==> config.mk <==
export PLATFORM = ihp-sg13g2
export DESIGN_NAME = apb_bridge_ctrl
export DESIGN_NICKNAME = d
export VERILOG_FILES = /design/src/rtl/apb_bridge_ctrl.sv
export SDC_FILE = /design/constraint.sdc
export NUM_CORES = 1
export LEC_CHECK = 0
export BUFFER_PORTS_ARGS = -buffer_cell sg13g2_buf_2
export CAP_MARGIN = 20
export CORE_MARGIN = 20
export CORE_UTILIZATION = 43
export CTS_CLUSTER_DIAMETER = 50
export DETAILED_ROUTE_END_ITERATION = 12
export PLACE_DENSITY = 0.78
export RECOVER_POWER = 25
export SYNTH_ARGS = -nofsm -noshare
export SYNTH_HDL_FRONTEND = slang
export SYNTH_SLANG_ARGS = --single-unit
==> constraint.sdc <==
create_clock -name Hclk -period 1.1 [get_ports Hclk]
set_input_delay 0.11 -clock Hclk [delete_from_list [all_inputs] [get_ports Hclk]]
set_output_delay 0.11 -clock Hclk [all_outputs]
set_load 0.01 [all_outputs]
==> src/rtl/apb_bridge_ctrl.sv <==
// APB3 master for the AHB-to-APB bridge: SETUP/ACCESS sequencing, PREADY waits, slave-error/timeout -> two-cycle AHB ERROR.
// Latency: read 3 cycles, write 4 cycles (+1 per wait state); the AHB side is stalled via Hreadyout=0 while busy.
module apb_bridge_ctrl #(
    parameter int ADDR_W  = 32,
    parameter int DATA_W  = 32,
    parameter int NSLV    = 3,
    parameter int TIMEOUT = 16
) (
    input  logic              Hclk,
    input  logic              Hresetn,
    input  logic              valid,
    input  logic              Hwrite,
    input  logic [ADDR_W-1:0] Haddr,
    input  logic [NSLV-1:0]   tempselx,
    input  logic [DATA_W-1:0] Hwdata,
    input  logic [DATA_W-1:0] Prdata,
    input  logic              Pready,
    input  logic              Pslverr,
    output logic [ADDR_W-1:0] Paddr,
    output logic [DATA_W-1:0] Pwdata,
    output logic              Pwrite,
    output logic [NSLV-1:0]   Pselx,
    output logic              Penable,
    output logic              Hreadyout,
    output logic              Hresp,
    output logic [DATA_W-1:0] Hrdata
);

    localparam int CNT_W = (TIMEOUT > 0) ? $clog2(TIMEOUT + 1) : 1;
    localparam logic [CNT_W-1:0] CNT_LAST = CNT_W'((TIMEOUT > 0) ? TIMEOUT - 1 : 0);

    localparam logic [2:0] S_IDLE   = 3'd0;
    localparam logic [2:0] S_WWAIT  = 3'd1;
    localparam logic [2:0] S_SETUP  = 3'd2;
    localparam logic [2:0] S_ACCESS = 3'd3;
    localparam logic [2:0] S_ERR1   = 3'd4;
    localparam logic [2:0] S_ERR2   = 3'd5;

    logic [2:0]      state;
    logic [2:0]      state_nxt;
    logic [NSLV-1:0] sel;
    logic [CNT_W-1:0] cnt;
    logic            accept;
    logic            timed_out;

    // ERR2 doubles as an accept state so a new transfer can follow an error without a bubble.
    assign accept    = (state == S_IDLE) || (state == S_ERR2);
    assign timed_out = (TIMEOUT != 0) && (cnt == CNT_LAST);

    always_comb begin
        state_nxt = state;
        case (state)
            S_IDLE, S_ERR2: begin
                if (!valid)               state_nxt = S_IDLE;
                else if (tempselx == '0)  state_nxt = S_ERR1;
                else if (Hwrite)          state_nxt = S_WWAIT;
                else                      state_nxt = S_SETUP;
            end
            S_WWAIT:  state_nxt = S_SETUP;
            S_SETUP:  state_nxt = S_ACCESS;
            S_ACCESS: begin
                if (Pready)         state_nxt = Pslverr ? S_ERR1 : S_IDLE;
                else if (timed_out) state_nxt = S_ERR1;
            end
            S_ERR1:   state_nxt = S_ERR2;
            default:  state_nxt = S_IDLE;
        endcase
    end

    always_ff @(posedge Hclk or negedge Hresetn) begin
        if (!Hresetn) begin
            state  <= S_IDLE;
            Paddr  <= '0;
            Pwrite <= 1'b0;
            sel    <= '0;
            Pwdata <= '0;
            Hrdata <= '0;
            cnt    <= '0;
        end else begin
            state <= state_nxt;
            if (accept && valid) begin
                Paddr  <= Haddr;
                Pwrite <= Hwrite;
                sel    <= tempselx;
            end
            if (state == S_WWAIT) begin
                Pwdata <= Hwdata;
            end
            if (state == S_SETUP) begin
                cnt <= '0;
            end else if (state == S_ACCESS && !Pready) begin
                cnt <= cnt + CNT_W'(1);
            end
            // Slave errors must not disturb the last good read data.
            if (state == S_ACCESS && Pready && !Pslverr && !Pwrite) begin
                Hrdata <= Prdata;
            end
        end
    end

    assign Pselx     = (state == S_SETUP || state == S_ACCESS) ? sel : '0;
    assign Penable   = (state == S_ACCESS);
    assign Hreadyout = accept;
    assign Hresp     = (state == S_ERR1) || (state == S_ERR2);

endmodule

==> summary.md <==
| Metric | Value |
|---|---|
| Area share of the largest cell type after synthesis | 0.683 |
| Slew margin rel. | 0.909 |
| Area taken by multi-input logic gates | 2270 um^2 |
| Sum of buffers and inverters on the critical path | 2 |
| List of most frequent post-synthesis cells | 108 x dfrbpq_1, 100 x mux2_1, 8 x inv_1, 7 x nor2_1, 6 x nor3_1 |
| TritonCTS clock tree | done |
| First-pass iteration count of the detailed router | 4 |
| Slowest CP cell | nor4_2 |
| Worst-Skew Late Latency | 0.34 ns |
| Clock Path Buffers | 2 |
| DP HPWL | 14300 um |
| RSZ-0062 raised after global routing | yes |
| Synth unique cells | 24 |
| Initial DRC Count | 150 |
| Gpl congestion | 0.587 |
| Cell Area, Synth | 7750 um^2 |
| Leak pwr | 448 nW |
| Pint | 12.1 mW |
| Worst R2R Path Depth | 5 |
| Most used DFF post-synth | dfrbpq_1 |
| Max-fanout violation count | 1 |
| Cell area power density | 1300 nW/um^2 |
| Gr ovfl total | 0 |
| Initial Util | 0.450 |
| Largest net degree at the start of global routing | 17 |
| Placed Area | 9960 um^2 |
| N_diodes | 0 |
| Kind of critical path | reg -> reg |
| Register area share after synthesis | 0.683 |
| Cell count along the critical path | 5 |
| Chip height | 174 um |
| DRC Markers | 0 |
| Clk root buf | buf_4 |
| Switch Pwr | 3.60 mW |
| Yosys warnings | 1 |
| Tapcell count | 0 |
| CP top delay family | simple AND/OR/NAND/NOR gates |
| Synth area leader | dfrbpq_1 |
| Die area | 30400 um^2 |
| Area delta synth->final | 56.7% |
| Die Width | 174 um |
| Final wirelength | 20500 um |
| Total CTS buffers | 17 |
| First-pass GRT wire length | 29900 um |
| Hold Path Class | in -> reg |
| Arr. time, crit path | 1.30 ns |
| Mapped Cells | 270 |
| GRT Util Overall | 0.0895 |
| Row count | 34 |
| Violated checks | fanout limit |
| CP Launch Type | flip-flop |
| Setup_tns | 0 ns |
| Clock power share | 0.129 |
| Worst path max stage delay | 0.20 ns |
| Post-synthesis register bit count | 108 |
| Vias per cell | 5.33 |
| Logic pwr share | 0.320 |
| Post-route minimum period | 1.08 ns |
| Switching share of power | 0.229 |
| Crit path max fanout | 7 |
| Design Area, Final | 12100 um^2 |
| H-tree depth | 4 |
| Clk slew on worst S/H paths | 0.04 ns |
| Final slew viol count | 0 |
| FMAX | 926 MHz |
| CP endpoint kind | flip-flop |
| Clk sinks | 108 |
| Final setup violation count | 0 |
| IO buf count | 207 |
| Final net count | 737 |
| Syn_nets | 375 |
| DRT antenna net count | 0 |
| Share of the core filled with cells | 0.706 |
| VDD IR max | 19.6 mV |
| MaxCap Viol Count | 0 |
| Crit path cell chain | nand3b_1 > nor4_2 > buf_8 > buf_1 > mux2_1 |
| Sequential Area | 5300 um^2 |
| Share of power burned in registers | 0.552 |
| Vias in the first global route | 3739 |
| Std-Cell Core Area | 17200 um^2 |
| Ports | 208 |
| Via count | 3378 |
| Worst-Margin Slew | 0.228 ns |
| Fillcell total | 685 |
| Top cells by area, synth | dfrbpq_1 68%, mux2_1 23%, buf_8 1.2% |
| Proportion of layout cells with a drive suffix above 1 | 0.397 |
| Period Utilization, post-route | 0.982 |
| Initial antenna violation count | 0 |
| Critical Path RT | 1.32 ns |
| Routed wire per std cell | 32.4 um |
| Avg Cell Area, Syn | 28.7 um^2 |
| Hold depth | 4 |
| Hold Fails Final Rpt | 0 |
| Most numerous cell in the Yosys netlist | dfrbpq_1 |
| Run status | complete, but fails checks |
| Worst Skew | 0.00882 ns |
[placed cells by master (no fill, tap or decap), drive strengths merged, types with 3 or more instances in the layout]
| cell type | synthesis | layout |
|---|---|---|
| nor3 | 6 | 6 |
| dfrbpq | 108 | 108 |
| buf | 12 | 272 |
| inv | 8 | 12 |
| dlygate4sd3 | 0 | 100 |
| nor2 | 7 | 7 |
| and2 | 4 | 4 |
| mux2 | 100 | 100 |
| nand3 | 3 | 3 |
| xnor2 | 5 | 5 |
[layer usage]
| layer | track usage | vias to the layer above | wire length, um |
|---|---|---|---|
| Metal3 | 0.124 | 43 | 7940 |
| Metal2 | 0.249 | 1571 | 12300 |
| Metal4 | 0.000592 | 0 | 258 |
| Metal1 | - | 1764 | - |
| Metal5 | 0 | - | 0 |
[kinds of logic (layout without fill, tap and decap cells)]
kind of cell / after synthesis / after routing / share of synthesized area
AOI/OAI and AO/OA: 4 / 4 / 0.00539
xor gates and xnor gates: 7 / 7 / 0.0131
buffers and inverters: 20 / 384 / 0.0274
DFF: 108 / 108 / 0.683
muxes: 100 / 100 / 0.234
and+or+nand+nor: 31 / 31 / 0.0372
[cell type report]
| class | count | area share |
|---|---|---|
| Timing Repair Buffer | 355 | 0.339 |
| Multi-Input combinational cell | 142 | 0.187 |
| Clock buffer | 17 | 0.0323 |
| Inverter | 8 | 0.00373 |
| Sequential cell | 108 | 0.436 |
| Clock inverter | 4 | 0.00179 |
[flip-flops by register name (all words and copies together), names as in the netlist]
| register | flops |
|---|---|
| state | 3 |
| Hrdata | 32 |
| Paddr | 32 |
| cnt | 5 |
| sel | 3 |
| Pwrite | 1 |
| Pwdata | 32 |
[metrics by stage]
step	hold WS (ns)	cells	total power, mW	worst slack [ns]
4_1_cts	0.0427	630	15.7	0.000683
2_1_floorplan	0.207	270	11.0	-0.0602
3_3_place_gp	0.298	506	13.2	0.0369
6_report	0.0620	634	15.7	0.0198
3_5_place_dp	0.299	506	13.4	-0.0180
5_1_grt	0.0376	634	16.4	-0.0337
[path summary, 6_finish.rpt]
path	from	end	slack (ns)
max	state[2]	Hrdata[7]	0.02
min	Pready	cnt[3]	0.06
max reg2reg	state[2]	Hrdata[7]	0.02
min reg2reg	Paddr[31]	Paddr[31]	0.32
max in group asynchronous	Hresetn	Paddr[13]	0.45
min in group asynchronous	Hresetn	Hrdata[5]	0.19
[power by group through the flow]
| stage | logic, mW | clock network [mW] | registers [mW] |
|---|---|---|---|
| 2_1_floorplan | 2.05 | 0 | 8.93 |
| 3_3_place_gp | 4.59 | 0 | 8.64 |
| 3_5_place_dp | 4.68 | 0 | 8.70 |
| 4_1_cts | 4.97 | 2.08 | 8.65 |
| 5_1_grt | 5.40 | 2.19 | 8.84 |
| 6_report | 5.03 | 2.02 | 8.68 |
[tightest hold or removal path, cell delays in order]
cell	delay (ns)
buf_2	0.10
nor4_2	0.06
xnor2_1	0.07
nor2_1	0.03
[timing repair]
item,4_1_cts,5_1_grt
hold buffers,100,0
hold endpoints to repair,101,0
pin swaps,1,3
gates resized for setup,4,15
gates cloned,0,0
endpoints found under the setup margin,12,40
setup buffers,3,4
Power figures use the tool's default switching activity.
